`src/rtl/encode_opnd_bytes_pkg.sv`:
```
// Shared types and constants for the serialising x86 instruction encoder.
// FSM state encoding, instruction length bound and the OPND_ENC_* operand form codes.
package encode_opnd_bytes_pkg;

  localparam int unsigned MAX_INSTR_LEN = 12;

  typedef enum logic [2:0] {
    StIdle  = 3'd0,
    StOpc   = 3'd1,
    StModrm = 3'd2,
    StSib   = 3'd3,
    StDisp  = 3'd4,
    StImm   = 3'd5
  } state_e;

  localparam logic [3:0] OPND_ENC_NONE                = 4'd0;
  localparam logic [3:0] OPND_ENC_IMM                 = 4'd1;
  localparam logic [3:0] OPND_ENC_DISP8               = 4'd2;
  localparam logic [3:0] OPND_ENC_DISP32              = 4'd3;
  localparam logic [3:0] OPND_ENC_REG_IMM             = 4'd4;
  localparam logic [3:0] OPND_ENC_EAX_IMM             = 4'd5;
  localparam logic [3:0] OPND_ENC_MODREGRM_RM         = 4'd6;
  localparam logic [3:0] OPND_ENC_MODREGRM_RM_REG     = 4'd7;
  localparam logic [3:0] OPND_ENC_MODREGRM_REG_RM     = 4'd8;
  localparam logic [3:0] OPND_ENC_MODREGRM_RM_IMM     = 4'd9;
  localparam logic [3:0] OPND_ENC_MODREGRM_REG_RM_IMM = 4'd10;
  localparam logic [3:0] OPND_ENC_MODREGRM_RM_REG_IMM = 4'd11;

  function automatic logic form_has_modrm(input logic [3:0] form);
    return form inside {OPND_ENC_MODREGRM_RM, OPND_ENC_MODREGRM_RM_REG,
                        OPND_ENC_MODREGRM_REG_RM, OPND_ENC_MODREGRM_RM_IMM,
                        OPND_ENC_MODREGRM_REG_RM_IMM, OPND_ENC_MODREGRM_RM_REG_IMM};
  endfunction

  function automatic logic form_has_imm(input logic [3:0] form);
    return form inside {OPND_ENC_IMM, OPND_ENC_MODREGRM_RM_IMM, OPND_ENC_REG_IMM,
                        OPND_ENC_EAX_IMM, OPND_ENC_MODREGRM_REG_RM_IMM,
                        OPND_ENC_MODREGRM_RM_REG_IMM};
  endfunction

endpackage

```
`src/rtl/encode_opnd_len.sv`:
```
// Combinational presence/length decode for the optional ModR/M, SIB, displacement
// and immediate fields of one instruction.
module encode_opnd_len
  import encode_opnd_bytes_pkg::*;
(
  input  logic [3:0] i_opnd_form,
  input  logic [7:0] i_modrm,
  input  logic [2:0] i_imm_len,
  input  logic       i_addr16,
  output logic       o_has_modrm,
  output logic       o_has_sib,
  output logic [2:0] o_disp_len,
  output logic [2:0] o_imm_bytes
);

  logic [1:0] w_mod;
  logic [2:0] w_rm;
  logic       w_mem;

  assign w_mod = i_modrm[7:6];
  assign w_rm  = i_modrm[2:0];
  assign w_mem = o_has_modrm && (w_mod != 2'b11);

  assign o_has_modrm = form_has_modrm(i_opnd_form);
  assign o_has_sib   = w_mem && !i_addr16 && (w_rm == 3'b100);

  always_comb begin
    o_disp_len = 3'd0;
    if (i_opnd_form == OPND_ENC_DISP8) begin
      o_disp_len = 3'd1;
    end else if (i_opnd_form == OPND_ENC_DISP32) begin
      o_disp_len = 3'd4;
    end else if (w_mem) begin
      if (w_mod == 2'b01) begin
        o_disp_len = 3'd1;
      end else if (w_mod == 2'b10) begin
        o_disp_len = i_addr16 ? 3'd2 : 3'd4;
      end else if (w_rm == 3'b101 && !i_addr16) begin
        o_disp_len = 3'd4;
      end else if (w_rm == 3'b110 && i_addr16) begin
        o_disp_len = 3'd2;
      end
    end
  end

  // Out-of-range immediate lengths saturate to a full dword.
  always_comb begin
    o_imm_bytes = 3'd0;
    if (form_has_imm(i_opnd_form)) begin
      unique case (i_imm_len)
        3'd1:    o_imm_bytes = 3'd1;
        3'd2:    o_imm_bytes = 3'd2;
        default: o_imm_bytes = 3'd4;
      endcase
    end
  end

endmodule

```
`src/rtl/encode_opnd_bytes.sv`:
```
// Serialising x86 instruction encoder: parallel fields in, little-endian byte stream out.
// Optional ENCODE_ADDR16_EN enables the 16-bit addressing SIB/displacement rules.
module encode_opnd_bytes
  import encode_opnd_bytes_pkg::*;
(
  input  logic        clk,
  input  logic        rst_n,
  input  logic        in_valid,
  output logic        in_ready,
  input  logic [15:0] opcode,
  input  logic        opcode_2byte,
  input  logic [3:0]  opnd_form,
  input  logic [7:0]  modrm,
  input  logic [7:0]  sib,
  input  logic [31:0] disp,
  input  logic [31:0] imm,
  input  logic [2:0]  imm_len,
  input  logic        prefix_address_16bit,
  output logic        out_valid,
  input  logic        out_ready,
  output logic [7:0]  out_byte,
  output logic        out_last,
  output logic [3:0]  instr_len
);

  logic       w_addr16;
  logic       w_has_modrm, w_has_sib;
  logic [2:0] w_disp_len, w_imm_bytes;
  logic [3:0] w_len;

`ifdef ENCODE_ADDR16_EN
  assign w_addr16 = prefix_address_16bit;
`else
  assign w_addr16 = 1'b0 & prefix_address_16bit;
`endif

  encode_opnd_len u_len (
    .i_opnd_form (opnd_form),
    .i_modrm     (modrm),
    .i_imm_len   (imm_len),
    .i_addr16    (w_addr16),
    .o_has_modrm (w_has_modrm),
    .o_has_sib   (w_has_sib),
    .o_disp_len  (w_disp_len),
    .o_imm_bytes (w_imm_bytes)
  );

  assign w_len = 4'd1 + {3'd0, opcode_2byte} + {3'd0, w_has_modrm} + {3'd0, w_has_sib}
               + {1'b0, w_disp_len} + {1'b0, w_imm_bytes};

  state_e      r_state;
  logic [1:0]  r_idx;
  logic [3:0]  r_pos;
  logic [15:0] r_opcode;
  logic        r_opc2, r_has_modrm, r_has_sib;
  logic [7:0]  r_modrm, r_sib;
  logic [31:0] r_disp, r_imm;
  logic [2:0]  r_disp_len, r_imm_bytes;
  logic        r_out_valid, r_out_last;
  logic [7:0]  r_out_byte;
  logic [3:0]  r_instr_len;

  state_e      w_nxt_state;
  logic [1:0]  w_nxt_idx;
  logic [7:0]  w_nxt_byte;

  // Next byte position; absent segments fall through so no bubble is inserted.
  always_comb begin
    w_nxt_state = StIdle;
    w_nxt_idx   = 2'd0;
    case (r_state)
      StOpc: begin
        if (r_idx == 2'd0 && r_opc2) begin
          w_nxt_state = StOpc;
          w_nxt_idx   = 2'd1;
        end else if (r_has_modrm)         w_nxt_state = StModrm;
        else if (r_disp_len != 3'd0)      w_nxt_state = StDisp;
        else if (r_imm_bytes != 3'd0)     w_nxt_state = StImm;
      end
      StModrm: begin
        if (r_has_sib)                    w_nxt_state = StSib;
        else if (r_disp_len != 3'd0)      w_nxt_state = StDisp;
        else if (r_imm_bytes != 3'd0)     w_nxt_state = StImm;
      end
      StSib: begin
        if (r_disp_len != 3'd0)           w_nxt_state = StDisp;
        else if (r_imm_bytes != 3'd0)     w_nxt_state = StImm;
      end
      StDisp: begin
        if (({1'b0, r_idx} + 3'd1) < r_disp_len) begin
          w_nxt_state = StDisp;
          w_nxt_idx   = r_idx + 2'd1;
        end else if (r_imm_bytes != 3'd0) w_nxt_state = StImm;
      end
      StImm: begin
        if (({1'b0, r_idx} + 3'd1) < r_imm_bytes) begin
          w_nxt_state = StImm;
          w_nxt_idx   = r_idx + 2'd1;
        end
      end
      default: ;
    endcase
  end

  always_comb begin
    w_nxt_byte = 8'h00;
    case (w_nxt_state)
      StOpc:   w_nxt_byte = w_nxt_idx[0] ? r_opcode[15:8] : r_opcode[7:0];
      StModrm: w_nxt_byte = r_modrm;
      StSib:   w_nxt_byte = r_sib;
      StDisp:  w_nxt_byte = r_disp[{w_nxt_idx, 3'b000} +: 8];
      StImm:   w_nxt_byte = r_imm[{w_nxt_idx, 3'b000} +: 8];
      default: ;
    endcase
  end

  always_ff @(posedge clk or negedge rst_n) begin
    if (!rst_n) begin
      r_state     <= StIdle;
      r_idx       <= 2'd0;
      r_pos       <= 4'd0;
      r_opcode    <= 16'h0000;
      r_opc2      <= 1'b0;
      r_has_modrm <= 1'b0;
      r_has_sib   <= 1'b0;
      r_modrm     <= 8'h00;
      r_sib       <= 8'h00;
      r_disp      <= 32'h0;
      r_imm       <= 32'h0;
      r_disp_len  <= 3'd0;
      r_imm_bytes <= 3'd0;
      r_out_valid <= 1'b0;
      r_out_byte  <= 8'h00;
      r_out_last  <= 1'b0;
      r_instr_len <= 4'd0;
    end else if (r_state == StIdle) begin
      if (in_valid) begin
        r_state     <= StOpc;
        r_idx       <= 2'd0;
        r_pos       <= 4'd0;
        r_opcode    <= opcode;
        r_opc2      <= opcode_2byte;
        r_has_modrm <= w_has_modrm;
        r_has_sib   <= w_has_sib;
        r_modrm     <= modrm;
        r_sib       <= sib;
        r_disp      <= disp;
        r_imm       <= imm;
        r_disp_len  <= w_disp_len;
        r_imm_bytes <= w_imm_bytes;
        r_out_valid <= 1'b1;
        r_out_byte  <= opcode[7:0];
        r_out_last  <= (w_len == 4'd1);
        r_instr_len <= w_len;
      end
    end else if (r_out_valid && out_ready) begin
      if (r_out_last) begin
        r_state     <= StIdle;
        r_out_valid <= 1'b0;
        r_out_last  <= 1'b0;
      end else begin
        r_state    <= w_nxt_state;
        r_idx      <= w_nxt_idx;
        r_pos      <= r_pos + 4'd1;
        r_out_byte <= w_nxt_byte;
        r_out_last <= ((r_pos + 4'd2) == r_instr_len);
      end
    end
  end

  assign in_ready  = (r_state == StIdle);
  assign out_valid = r_out_valid;
  assign out_byte  = r_out_byte;
  assign out_last  = r_out_last;
  assign instr_len = r_instr_len;

endmodule
```
`config.mk`:
```
export PLATFORM = asap7
export DESIGN_NAME = encode_opnd_bytes
export DESIGN_NICKNAME = d
export VERILOG_FILES = /design/src/rtl/encode_opnd_bytes_pkg.sv /design/src/rtl/encode_opnd_len.sv /design/src/rtl/encode_opnd_bytes.sv
export SDC_FILE = /design/constraint.sdc
export NUM_CORES = 1
export LEC_CHECK = 0
export ABC_AREA = 1
export BUFFER_PORTS_ARGS = -buffer_cell BUFx2_ASAP7_75t_R
export CORE_MARGIN = 1
export CORE_UTILIZATION = 35
export CORNER = WC
export DETAILED_ROUTE_END_ITERATION = 16
export GPL_TIMING_DRIVEN = 0
export REMOVE_ABC_BUFFERS = 1
export SYNTH_ARGS = -nofsm -noshare
export SYNTH_HDL_FRONTEND = slang
export SYNTH_SLANG_ARGS = --single-unit
```
`constraint.sdc`:
```
# times in ps, capacitances in fF
create_clock -name clk -period 670 [get_ports clk]
set_input_delay 33.5 -clock clk [delete_from_list [all_inputs] [get_ports clk]]
set_output_delay 33.5 -clock clk [all_outputs]
set_load 5 [all_outputs]
```
# Yosys cells after proc, flatten, opt, wreduce, memory -nomap -nowiden
# Cells that the tools add are included.
# totals
elab_cells,124
ff_bits,128
output_inout_bits,15
in_bits,109
# op_classes
shift,2
magnitude_cmp,2
n_reduce_logical,16
n_mux,46
n_addsub,9
eq_ne,32
# ops
cell,n
32-bit by 6-bit variable part select with 8-bit output,2
3-bit 2-to-1 mux,18
8-bit 2-to-1 mux,5
8-bit case mux with 5 select lines,1
"3-bit == test, second input constant",6
"4-bit by 3-bit == test with 1-bit output, second input constant",4
"4-bit == test, second input constant",4
4-bit 2-to-1 mux,4
"3-bit by 2-bit == test with 1-bit output, second input constant",5
3-bit case mux with 5 select lines,1
2-bit 2-to-1 mux,6
6-bit nonzero test,2
"3-bit by 1-bit == test with 1-bit output, second input constant",3
1-bit 2-to-1 mux,9
4-bit by 3-bit adder with 4-bit output,2
"4-bit by 1-bit == test with 1-bit output, second input constant",2
"4-bit by 2-bit == test with 1-bit output, second input constant",2
3-bit less-than comparator,2
"2-bit != test, second input constant",3
2-bit case mux with 3 select lines,1
3-bit case mux with 2 select lines,1
3-bit AND reduction,2
3-bit nonzero test,2
3-bit by 1-bit adder with 4-bit output,1
other kinds (14),19

# Longest topological paths before layout
# Gate-level depths: netlist of the first run.
# depth
depth_word,12
ltp_mapped,15
ltp_nobuf,15

# Cells and area by module
# Synthesis of the first run repeated with hierarchy kept, for this count alone.
# unflattened
hier_cells,771
area_unflattened_um2,105.049
# modules_own_cells
module,n_inst,area_each_um2,seq_area_each_um2,cells_each
encode_opnd_bytes,1,100.835,45.490,728
encode_opnd_len,1,4.214,0.000,43

# Least setup slack after synthesis of the first run
# Ideal clock, no wire load.
# synth_path
kind,register -> register
startpoint,register r_idx[1]
endpoint,register r_out_byte[2] (netlist: out_byte[2])
t_arrival_ps,474.4
setup_time_ps,37.2
period_less_slack_ps,511.6
path_stages_with_launch,14
required_ps,632.8
setup_slack_ps,158.4
path_buffers,1
path_cell_list,DFFASRHQNx1 NOR2x2 NOR2x1 INVx1 AOI21x1 INVx1 OAI21x1 AOI21x1 BUFx6f NAND2x1 NAND3x1 NAND2x1 AOI21x1 AOI21x1
# synth_via
elab_chain_len,9
elab_cells_between_ends,26
cone_classes,add/sub: 2; order compare: 2; eq/ne: 5; shift: 2; mux: 13; reduce/logical: 2
# synth_rtl
element,line_no,text
start: declaration,encode_opnd_bytes.sv:52,logic [1:0] r_idx;
start signal: assignment,encode_opnd_bytes.sv:163,r_idx <= w_nxt_idx;
2-bit by 1-bit adder with 3-bit output / 2-bit logical NOT (equally long branches),"encode_opnd_bytes.sv:90, encode_opnd_bytes.sv:96, encode_opnd_bytes.sv:73",
"3-bit less-than comparator, or another cell as far along",encode_opnd_bytes.sv:96,"if (({1'b0, r_idx} + 3'd1) < r_imm_bytes) begin"
"2-bit 2-to-1 mux, or another cell as far along",encode_opnd_bytes.sv:96,
2-bit case mux with 3 select lines / 3-bit case mux with 5 select lines (equally long branches),encode_opnd_bytes.sv:71,case (r_state)
"32-bit by 6-bit variable part select with 8-bit output, or another cell as far along",encode_opnd_bytes.sv:112,"StImm: w_nxt_byte = r_imm[{w_nxt_idx, 3'b000} +: 8];"
8-bit case mux with 5 select lines (*),encode_opnd_bytes.sv:107,case (w_nxt_state)
8-bit 2-to-1 mux (*),encode_opnd_bytes.sv:157,if (r_out_last) begin
8-bit 2-to-1 mux (*),encode_opnd_bytes.sv:156,end else if (r_out_valid && out_ready) begin
8-bit 2-to-1 mux (*),encode_opnd_bytes.sv:136,end else if (r_state == StIdle) begin
end signal: assignment,encode_opnd_bytes.sv:152,r_out_byte <= opcode[7:0];
end signal: assignment,encode_opnd_bytes.sv:165,r_out_byte <= w_nxt_byte;
end: declaration,encode_opnd_bytes.sv:60,logic [7:0] r_out_byte;
# Mark *: on every way between the ends. The rest lies on a longest branch, timed or not. The select of a mux whose other input is x is not followed.
# A chain may end at the register's enable or synchronous reset.

# Worst setup path in the final report of the first run
# Same ends and word-level chain as after synthesis.

==> flow_metrics.py, run 1 <==
metrics = {
    "status": {
        "status": "complete, no violations",
    },
    "critical_path": {
        "worstPathRequired_ps": 756,
        "worstReg2RegEnd": "out_byte[2]",
        "startpoint_type": "flip-flop",
        "endpoint_kind": "flip-flop",
        "critPathArrivalTime_ps": 729,
        "reg2reg_depth": 13,
        "rrSetupSlack_ps": 27,
        "cp_max_fo": 9,
        "critPathKind": "reg -> reg",
        "r2r_start": "r_idx[1]",
    },
    "grt": {
        "track_usage_pct": 8.37,
        "m4_usage_pct": 2.23,
        "grt_pass1_vias": 8137,
        "grt_pass1_wl_microns": 3960,
        "top_usage_layer": "M2",
        "m3_usage_pct": 17.3,
        "grt_overflow_total": 0,
        "use_m2_pct": 19.2,
        "grt_max_degree": 47,
    },
    "cts": {
        "insertion_delay_ps": 124,
        "numClockSinks": 119,
        "clk_pin_slew_ps": 21,
        "cts_tree": "built",
        "cts_buffer_depth": 2,
        "cts.htree.levels": 4,
        "cts_buffers": 17,
        "cts_root_buffer": "BUFx4",
    },
    "synth": {
        "yosys.area.top_type": "DFFASRHQNx1",
        "synth_flop_cell": "DFFASRHQNx1",
        "ys_seq_area_share_pct": 43.4,
        "synth_top_cell_area_share_pct": 43.4,
        "synth_area_leaders": "DFFASRHQNx1, AO21x1, NOR2x1, OAI21x1, NAND2x1",
        "syn_area_per_cell_sq_um": 0.136,
        "synthCells": 765,
        "netlist_area_sq_um": 104,
        "yosys.cell_types.count": 32,
        "synth-seq-cells": 119,
        "synthAdderAreaFrac_pct": 0.197,
        "synth_xor_area_share_pct": 0.772,
        "synth_compound_area_share_pct": 23.9,
        "yosys.area_share.simple_pct": 24.1,
        "synth-warning-count": 1,
        "synth_comb_area_leader": "simple AND/OR/NAND/NOR gates",
        "synthArstFlopShare_pct": 100,
    },
    "sta": {
        "fin_worst_skew_ps": 9.13,
        "drv_slew": 0,
        "finalSetupTns_ps": 0,
        "worst_pin_slew_ps": 271,
        "setup_ws_ps": 27.2,
        "finalHoldViolCount": 0,
        "period_needed_ps": 643,
        "max_freq_mhz": 1560,
        "setup_viol": 0,
        "period_share_pct": 95.9,
        "slew_headroom_pct": 15.4,
        "grt_setup_unrepaired": "no",
    },
    "floorplan": {
        "ios": 124,
        "rows": 63,
        "start_util_pct": 35.5,
        "core_sq_um": 292,
        "dieArea_sq_um": 370,
        "die_h_microns": 19.2,
        "fp.dieW_microns": 19.2,
    },
    "finish": {
        "layout_common_cells": "BUFx2, DFFASRHQNx1, TIEHIx1",
        "design_area_sq_um": 145,
        "nFillCells": 1444,
        "drive_above_1_share_pct": 37.0,
        "utilization_pct": 49.5,
        "final_nets": 1348,
        "finalNonFillerCells": 1372,
        "antennaDiodeCount": 0,
        "layout_commonest_cell": "BUFx2",
        "syn_to_final_growth_pct": 39.4,
    },
    "placed_design": {
        "hpwlAfterDp_microns": 1700,
        "dp_cells": 1112,
        "place_ws_ps": -121,
        "dpl_cell_area_sq_um": 123,
        "gp_congestion": 0.552,
        "port-buffer-count": 122,
    },
    "drt": {
        "vias": 8409,
        "via_per_inst": 6.13,
        "remaining_drc_errors": 0,
        "wire_per_inst_microns": 1.79,
        "drt-initial-drc-count": 187,
        "postRouteAntennaNets": 0,
        "wl_microns": 2460,
        "dr.pass1.iters": 4,
        "dr_wl_m4_microns": 196,
        "wl_m2_microns": 951,
        "wl_m3_microns": 1240,
    },
    "power_and_ir_drop": {
        "p_seq_share_pct": 29.4,
        "power_frac_clock_pct": 15.9,
        "leakage_uw": 1.43,
        "combPwrFrac_pct": 54.7,
        "p_sw_uw": 450,
        "netSwitchingFraction_pct": 39.9,
        "power.internal_uw": 676,
        "ir_drop_v": 0.00304,
        "power_per_cell_area_nw_per_um2": 7790,
    },
    "min_path": {
        "holdPathEnd": "r_disp_len[2]",
        "min_from": "opnd_form[0]",
        "hold_path.class": "in -> reg",
        "min_path_cells": 5,
    },
    "job": {
        "drv_cap": 0,
    },
}
layout make-up:
class | count | area, sq um | area share [%]
Multi-Input combinational cell | 506 | 51.1 | 35.3
Sequential cell | 119 | 45.1 | 31.2
Timing Repair Buffer | 377 | 30.2 | 20.9
Tie cell | 119 | 5.21 | 3.60
Clock buffer | 26 | 4.88 | 3.38
Inverter | 98 | 4.42 | 3.05
Tap cell | 126 | 3.67 | 2.54
Clock inverter | 1 | 0.0729 | 0.0504
registers in the layout, summed over array words and instances, names as in the netlist:
signal       flops
r_disp          32
r_disp_len       2
r_modrm          8
r_opcode         8
r_imm_bytes      3
r_has_sib        1
out_last         1
r_imm           32
out_byte         8
r_sib            8
r_state          3
r_pos            4
instr_len        4
out_valid        1
r_idx            2
r_opc2           1
r_has_modrm      1
cell usage after synthesis (3+ instances only):
cell and instances:
NOR2x1 101, AND2x2 31, BUFx6f 5, BUFx2 35, AOI211x1 16, XOR2x2 5, AO21x1 116, AND3x1 41
AO32x1 10, NAND2x1 54, OR3x1 12, OAI21x1 42, AOI21x1 39, NAND3x1 19, NOR2x2 4, INVx2 3
INVx1 94, OA21x2 4, DFFASRHQNx1 119
through the flow:
stage	total power, uW	hold slack, ps
6_report	1130	5.05
5_1_grt	1170	0.983
3_3_place_gp	882	69.6
2_1_floorplan	797	5.25
3_5_place_dp	902	61.0
4_1_cts	1130	0.500
how the worst max path moves through the flow:
stage | start | slack [ps] | cells after the start | endpoint
after floorplan | r_state[2] | -1339 | 8 | r_pos[0]
after detailed placement | r_state[2] | -121 | 10 | r_pos[1]
final | r_idx[1] | 27 | 13 | out_byte[2]
after global routing | r_idx[1] | 4 | 13 | out_byte[3]
after CTS | r_state[2] | 4 | 10 | r_pos[1]
after global placement | r_state[2] | -1889 | 8 | r_pos[0]
metal layers:
layer / share of wire, % / up-vias
M4: 8.0 / 78
M5: 3.1 / 0
M1: - / 3339
M6: 0 / 0
M2: 39 / 4604
M7: 0 / -
M3: 50 / 388
what timing repair did:
item | 4_1_cts | 5_1_grt
endpoints found under the setup margin | 14 | 36
resized for setup | 3 | 1
hold buffers | 229 | 1
pin swaps | 1 | 0
cloned | 1 | 0
setup buffers | 2 | 0
endpoints found under the hold margin | 126 | 1
power by group through the flow:
stage               Clock [uW]  Sequential, uW  Combinational [uW]
global placement             0             332                 550
finish                     180             331                 617
global route               188             336                 648
floorplan                    0             329                 468
CTS                        182             331                 616
detailed placement           0             335                 567
cell families (layout without fill, tap and decap cells):
logic type | after synthesis | count (layout)
xor+xnor | 5 | 5
simple gates | 266 | 267
buf+inv | 140 | 502
fa+ha+maj | 1 | 1
compound gates | 233 | 233
flops | 119 | 119
other cells | 1 | 119
critical path, cell delays in order, from the launching register on:
cell and delay, ps:
DFFASRHQNx1 122, AND2x4 53, NAND2x1 45, NOR2x2 57
BUFx6f 48, AOI21x1 31, BUFx6f 40, BUFx6f 36
BUFx6f 36, BUFx6f 35, NOR2x1 19, AOI211x1 27
OAI21x1 24, AOI21x1 21
No activity file was read; power rests on OpenSTA's default activity.
==> inputs of run 2 (changes only) <==
--- a/config.mk
+++ b/config.mk
@@ -12,6 +12,7 @@
 export CORNER = WC
 export DETAILED_ROUTE_END_ITERATION = 16
 export GPL_TIMING_DRIVEN = 0
+export MAX_ROUTING_LAYER = M5
 export REMOVE_ABC_BUFFERS = 1
 export SYNTH_ARGS = -nofsm -noshare
 export SYNTH_HDL_FRONTEND = slang
==> run 2 against run 1 <==
Effect of this change:
- clock skew shrank 0.45 ps
- via count decreased by 0.11%
- critical path depth is the same
- critical endpoint unchanged
- largest cell class unchanged
- sequential share of layout area is the same
- cell count unchanged
- largest power group unchanged
- die area is the same
- cell area stayed put
==> flow_metrics.py, run 2 (synthesized netlist as in run 1, its figures left out) <==
metrics = {
    "critical_path": {
        "worstPathRequired_ps": 757,
        "critPathKind": "reg -> reg",
        "reg2reg_depth": 13,
        "startpoint_type": "flip-flop",
        "cp_max_fo": 9,
        "endpoint_kind": "flip-flop",
        "critPathArrivalTime_ps": 732,
    },
    "cts": {
        "cts_buffers": 17,
        "insertion_delay_ps": 123,
        "clk_pin_slew_ps": 21,
        "numClockSinks": 119,
        "cts_root_buffer": "BUFx4",
        "cts_tree": "built",
        "cts_buffer_depth": 2,
        "cts.htree.levels": 4,
    },
    "power_and_ir_drop": {
        "power_per_cell_area_nw_per_um2": 7790,
        "leakage_uw": 1.43,
        "ir_drop_v": 0.00304,
    },
    "finish": {
        "reg_top3": "r_disp x32, r_imm x32",
        "final_nets": 1348,
        "nFillCells": 1444,
        "antennaDiodeCount": 0,
        "syn_to_final_growth_pct": 39.4,
        "utilization_pct": 49.5,
        "finalNonFillerCells": 1372,
        "layout_commonest_cell": "BUFx2",
        "drive_above_1_share_pct": 37.0,
        "design_area_sq_um": 145,
        "layout_common_cells": "BUFx2, DFFASRHQNx1, TIEHIx1",
    },
    "placed_design": {
        "dpl_cell_area_sq_um": 123,
        "dp_cells": 1112,
        "hpwlAfterDp_microns": 1700,
        "port-buffer-count": 122,
        "gp_congestion": 0.610,
    },
    "sta": {
        "finalHoldViolCount": 0,
        "period_needed_ps": 645,
        "finalSetupTns_ps": 0,
        "max_freq_mhz": 1550,
        "fin_worst_skew_ps": 8.68,
        "grt_setup_unrepaired": "no",
        "period_share_pct": 96.3,
        "setup_viol": 0,
        "worst_pin_slew_ps": 269,
        "slew_headroom_pct": 15.8,
        "drv_slew": 0,
    },
    "drt": {
        "dr_wl_m4_microns": 178,
        "wire_per_inst_microns": 1.80,
        "wl_m2_microns": 976,
        "drt-initial-drc-count": 188,
        "via_per_inst": 6.12,
        "postRouteAntennaNets": 0,
        "vias": 8400,
        "remaining_drc_errors": 0,
        "wl_m3_microns": 1220,
        "wl_microns": 2470,
        "dr.pass1.iters": 4,
    },
    "grt": {
        "grt_max_degree": 47,
        "grt_pass1_wl_microns": 3950,
        "grt_overflow_total": 0,
        "grt_pass1_vias": 8120,
        "track_usage_pct": 10.9,
    },
    "floorplan": {
        "dieArea_sq_um": 370,
        "die_h_microns": 19.2,
        "core_sq_um": 292,
        "start_util_pct": 35.5,
        "ios": 124,
        "rows": 63,
        "fp.dieW_microns": 19.2,
    },
    "min_path": {
        "hold_path.class": "in -> reg",
        "min_path_cells": 5,
    },
    "job": {
        "drv_cap": 0,
    },
    "status": {
        "status": "complete, no violations",
    },
}
## run 2: cell counts in the layout (fill, tap and decap cells not counted)
No cell type changed its count.
## run 2: worst max-delay path: stages (launching register included)
cell	delay, ps
DFFASRHQNx1	122
AND2x4	53
NAND2x1	46
NOR2x2	58
BUFx6f	48
AOI21x1	31
BUFx6f	40
BUFx6f	37
BUFx6f	36
BUFx6f	35
NOR2x1	19
AOI211x1	27
OAI21x1	24
AOI21x1	21
## run 2: what timing repair did
item                                    4_1_cts  5_1_grt
resized for setup                             3        1
hold buffers                                229        1
endpoints found under the hold margin       126        1
gates cloned                                  1        0
endpoints found under the setup margin       14       36
setup buffers                                 2        0
pin swaps                                     1        0
## run 2: worst paths after layout
kind | startpoint | endpoint | slack (ps)
max reg2reg | r_idx[1] | out_byte[2] | 25
max in group asynchronous | rst_n | r_imm[1] | 534
min in group asynchronous | rst_n | r_disp[23] | 6
min reg2reg | r_has_sib | r_has_sib | 94
min | opnd_form[0] | r_disp_len[2] | 5
max | r_idx[1] | out_byte[2] | 25
## run 2: area by class of cell
class,count,area [sq um],area share (%)
Clock buffer,26,4.88,3.38
Multi-Input combinational cell,506,51.1,35.3
Clock inverter,1,0.0729,0.0504
Tie cell,119,5.21,3.60
Tap cell,126,3.67,2.54
Sequential cell,119,45.1,31.2
Timing Repair Buffer,377,30.2,20.9
Inverter,98,4.42,3.05
## run 2: power breakdown
part	switching [uW]	internal, uW
clock network	62.5	117
registers	51.9	279
logic	335	280
total	450	676
## run 2: metal layers
layer  vias up  share of wire [%]  global-route usage, %
M1        3339                  -                      -
M2        4594                 40                   19.5
M3         387                 50                   17.2
M4          80                7.2                   1.88
M5           0                3.6                   2.21
M6           0                  0                      -
M7           -                  0                      -
## run 2: metrics by stage
step / power (uW) / hold WS, ps / setup WS (ps)
2_1_floorplan: 797 / 5.25 / -1339
3_3_place_gp: 882 / 69.6 / -1890
3_5_place_dp: 902 / 61.1 / -121
4_1_cts: 1130 / 0.465 / 3.83
5_1_grt: 1170 / 1.29 / 3.83
6_report: 1130 / 4.74 / 25.0
